==> src/rtl/lfsr_prng_stream.sv <==
// lfsr_prng_stream: Fibonacci LFSR producing OUT_W-bit samples per cycle over a valid/ready stream
module lfsr_prng_stream #(
  parameter int N = 23,
  parameter logic [N-1:0] TAPS = 23'h420000,
  parameter int OUT_W = 8
) (
  input  logic             clk,
  input  logic             rst_n,
  input  logic [N-1:0]     seed,
  input  logic             seed_load,
  input  logic             en,
  output logic [OUT_W-1:0] out_data,
  output logic             out_valid,
  input  logic             out_ready,
  output logic             seed_zero,
  output logic [31:0]      sample_cnt
);
  typedef enum logic {IDLE, RUN} st_t;
  st_t st, st_nxt;
  logic [N-1:0] lfsr, lfsr_nxt;
  logic [OUT_W-1:0] smp;
  logic f, gen, hs;
  // FSM register
  always_ff @(posedge clk or negedge rst_n)
    if (!rst_n) st <= IDLE;
    else st <= st_nxt;
  // next state, handshake/generate decisions, and the OUT_W-step unrolled sample
  always_comb begin
    st_nxt = seed_load ? RUN : st;
    hs = out_valid && out_ready;
    gen = (st == RUN) && en && !seed_load && (!out_valid || out_ready);
    lfsr_nxt = lfsr;
    smp = '0;
    f = 1'b0;
    for (int i = 0; i < OUT_W; i++) begin
      f = ^(lfsr_nxt & TAPS);
      smp = (smp << 1) | OUT_W'(f);
      lfsr_nxt = {lfsr_nxt[N-2:0], f};
    end
  end
  // datapath: load wins over generation; a zero seed becomes 1 so the LFSR never locks up
  always_ff @(posedge clk or negedge rst_n)
    if (!rst_n) begin
      lfsr <= N'(1);
      out_data <= '0;
      out_valid <= 1'b0;
      seed_zero <= 1'b0;
      sample_cnt <= '0;
    end else begin
      seed_zero <= seed_load && (seed == '0);
      if (seed_load) begin
        lfsr <= (seed == '0) ? N'(1) : seed;
        out_valid <= 1'b0;
        sample_cnt <= '0;
      end else begin
        if (gen) begin
          lfsr <= lfsr_nxt;
          out_data <= smp;
          out_valid <= 1'b1;
        end else if (hs) out_valid <= 1'b0;
        if (hs) sample_cnt <= sample_cnt + 32'd1;
      end
    end
endmodule

==> config.mk <==
export PLATFORM = ihp-sg13g2
export DESIGN_NAME = lfsr_prng_stream
export DESIGN_NICKNAME = d
export VERILOG_FILES = /design/src/rtl/lfsr_prng_stream.sv
export SDC_FILE = /design/constraint.sdc
export NUM_CORES = 1
export LEC_CHECK = 0
export BUFFER_PORTS_ARGS = -buffer_cell sg13g2_buf_2
export CAP_MARGIN = 5
export CELL_PAD_IN_SITES_DETAIL_PLACEMENT = 1
export CELL_PAD_IN_SITES_GLOBAL_PLACEMENT = 1
export CORE_MARGIN = 20
export CORE_UTILIZATION = 40
export CTS_CLUSTER_SIZE = 5
export DETAILED_ROUTE_END_ITERATION = 6
export HOLD_SLACK_MARGIN = 0.08
export PLACE_DENSITY = 0.77
export SYNTH_ARGS = -nofsm -noshare
export SYNTH_HDL_FRONTEND = slang
export SYNTH_SLANG_ARGS = --single-unit
==> constraint.sdc <==
create_clock -name clk -period 1.35 [get_ports clk]
set_input_delay 0.0675 -clock clk [delete_from_list [all_inputs] [get_ports clk]]
set_output_delay 0.0675 -clock clk [all_outputs]
set_load 0.01 [all_outputs]
==> flow_metrics.tcl <==
set metrics [dict create \
    finClkSkew_ns 0.00376 \
    hold_path.class "in2reg" \
    drive_gt1_share_pct 20.9 \
    p_leak_nw 397 \
    fin_hold_ws_ns 0.284 \
    start_util_pct 41.3 \
    cts.htree.levels 4 \
    crit_required_ns 1.56 \
    crit_chain "nand4_1 -> buf_2 -> buf_1 -> nor4_2 -> buf_1 -> nand4_1 -> xor2_1 -> nor2_1" \
    dr_wl_metal4_um 241 \
    first_pass_iters 5 \
    combPwrFrac_pct 9.0 \
    hold_path_startpoint "seed[14]" \
    via_per_inst 5.85 \
    syn_avg_cell_area_sq_um 17.4 \
    design.core.area_sq_mm 0.0141 \
    n_antenna_cell 0 \
    synth_fp_nets 362 \
    swShare_pct 18.0 \
    maxCapViolCount 0 \
    rsz0062_at_grt "yes" \
    totalWireLength_um 13600 \
    critical_path_class "reg2reg" \
    dieArea_sq_mm 0.0258 \
    ir_drop_mv 5.51 \
    cp_max_fo 5 \
    antenna_found_initial 0 \
    period_minus_slack_ns 1.32 \
    synth_flop_cell "dfrbpq_1" \
    taps 0 \
    cts_inserted_buffers 17 \
    cts-root-buf "buf_4" \
    fin_area_sq_mm 0.00778 \
    synth_cell_type_count 24 \
    finalSetupViolations 0 \
    grt_max_degree 17 \
    clk_latency_ns 0.33 \
    violations "fanout limit" \
    synth_most_common_cell "dfrbpq_1" \
    power_frac_clock_pct 31.6 \
    synth_seq_cells 66 \
    yosys-top-cells-area "dfrbpq_1, nor2_1, xor2_1" \
    worstMarginPinSlew_ns 0.301 \
    p_per_area_mw_per_mm2 615 \
    r2r_start "out_valid" \
    routedWlPerCell_um 26.9 \
    syn_area_sq_mm 0.00583 \
    worst-path-buf-inv 3 \
    die_x_um 161 \
    dr_wl_metal3_um 5550 \
    yosys-top-cells-count "dfrbpq_1, nor2_1, nand2_1" \
    nFillCells 941 \
    final_cells 506 \
    synth_cells 334 \
    p_seq_share_pct 59.3 \
    yosysWarnings 1 \
    drtAntennaViolNets 0 \
    area_delta_synth_final_pct 33.6 \
    grt_first_pass_wirelength_um 20800 \
    power_switching_mw 0.861 \
    status "complete, but fails checks" \
    worst_ep_arrival_time_ns 1.53 \
    io-pin-count 70 \
    max_slew_margin_pct 88.0 \
    via_count 2958 \
    nNetsFinal 522 \
    synth_top_area_cell "dfrbpq_1" \
    io_buffers 69 \
    cp-end-kind "flip-flop" \
    hold_end "lfsr[14]" \
    top_layer "Metal5" \
    r2r_cells 8 \
    numPlacedInstances 432 \
    clkTransAtPathRegs_ns 0.03 \
    gp_congestion 0.511 \
    drtIter0Drc 122 \
    gr-total-overflow 0 \
    place_area_sq_mm 0.00668 \
    die_h_um 161 \
    fmax_mhz 757 \
    crit_path_max_incr_delay_ns 0.19 \
    crit_family "simple AND/OR/NAND/NOR gates" \
    fanout_violations 1 \
    hold_violations 0 \
    power.total_mw 4.79 \
    hold_depth 4 \
    grt_pass1_vias 3067 \
    grt_usage_pct 7.09 \
    cts_num_sinks 66 \
    r2r-end "sample_cnt[28]" \
    drcViolationCount 0 \
    wl_metal2_um 7820 \
    fin_tns_setup_ns 0 \
    placementRows 31 \
    cts_buffer_depth 2 \
    dpl.hpwl_um 9580 \
    cp-start-kind "flip-flop" \
    synth_top_area_share_pct 55.5 \
    final_max_slew_viol_count 0 \
    post-route-period-util_pct 97.8 \
    slowest_stage "dfrbpq_1" \
    ff2ff_setup_slack_ns 0.03 \
    seq_area_frac_synth_pct 55.5 \
    p_int_mw 3.93 \
    tritoncts "built" \
]
through the flow:
| stage | util, % | worst slack [ns] |
|---|---|---|
| after floorplan | - | 0.0130 |
| after detailed placement | 47.3 | -0.0137 |
| after global routing | 55.1 | -0.0639 |
| after CTS | 54.4 | 0.0149 |
| after global placement | 47.3 | 0.0644 |
| final | 55.1 | 0.0295 |
tightest hold or removal path, delay by kind of cell:
| family | cells | cell delay, ns |
|---|---|---|
| buffers and inverters | 2 | 0.44 |
| AOI/OAI and AO/OA | 1 | 0.04 |
| and+or+nand+nor | 1 | 0.04 |
final cells by class:
cell class,instances,area (sq um),share of cell area (%)
sequential,66,3240,41.6
timing repair buffer,160,1630,21.0
multi-input combinational,241,2400,30.9
inverter,8,43.5,0.559
clock buffer,17,392,5.03
clock inverter,14,76.2,0.979
per-layer routing:
metal	track usage, %	up-vias
Metal2	18.9	1385
Metal1	-	1517
Metal3	10.5	54
Metal4	0	2
Metal5	0	-
cell families after synthesis:
| logic type | Yosys count | synth area share (%) |
|---|---|---|
| compound gates | 54 | 8.41 |
| mux | 8 | 2.49 |
| simple gates | 143 | 21.1 |
| xor+xnor | 36 | 8.97 |
| buf+inv | 27 | 3.58 |
| flops | 66 | 55.5 |
power groups by stage:
| stage | clock network [mW] | registers, mW | logic [mW] |
|---|---|---|---|
| floorplan | 0 | 2.87 | 0.182 |
| global placement | 0 | 2.86 | 0.364 |
| detailed placement | 0 | 2.87 | 0.374 |
| CTS | 1.53 | 2.84 | 0.432 |
| global route | 1.61 | 2.85 | 0.480 |
| finish | 1.52 | 2.84 | 0.433 |
worst max-delay path by stage:
stage / cells after the start / end / slack, ns / from
after floorplan: 6 / sample_cnt[25] / 0.01 / sample_cnt[4]
after global routing: 8 / sample_cnt[22] / -0.06 / out_valid
after CTS: 8 / sample_cnt[18] / 0.01 / sample_cnt[1]
after global placement: 8 / sample_cnt[11] / 0.06 / sample_cnt[5]
final: 8 / sample_cnt[28] / 0.03 / out_valid
after detailed placement: 7 / sample_cnt[21] / -0.01 / sample_cnt[5]
registers in the layout (all words and copies together) (netlist names):
register / flops
out_data: 8
sample_cnt: 32
st: 1
seed_zero: 1
out_valid: 1
lfsr: 23
cell usage in the layout (no fill, tap or decap), drive strengths merged:
cell type and count:
nor2 43, mux2 8, nor2b 13, nand2 36, or3 3, nand4 15, a21oi 25, nand2b 1
xnor2 15, nor3 2, dlygate4sd3 32, xor2 21, nand3 11, and2 7, or2 2, dfrbpq 66
o21ai 29, inv 22, and4 2, nor4 8, buf 145
repair_timing:
| action | 4_1_cts | 5_1_grt |
|---|---|---|
| resized for setup | 0 | 7 |
| hold buffers | 32 | 0 |
| endpoints found under the setup margin | 7 | 22 |
| pin swaps | 1 | 7 |
| hold endpoints to repair | 35 | 0 |
| setup buffers | 1 | 10 |
Note: power is estimated with default switching activity, not from simulation.
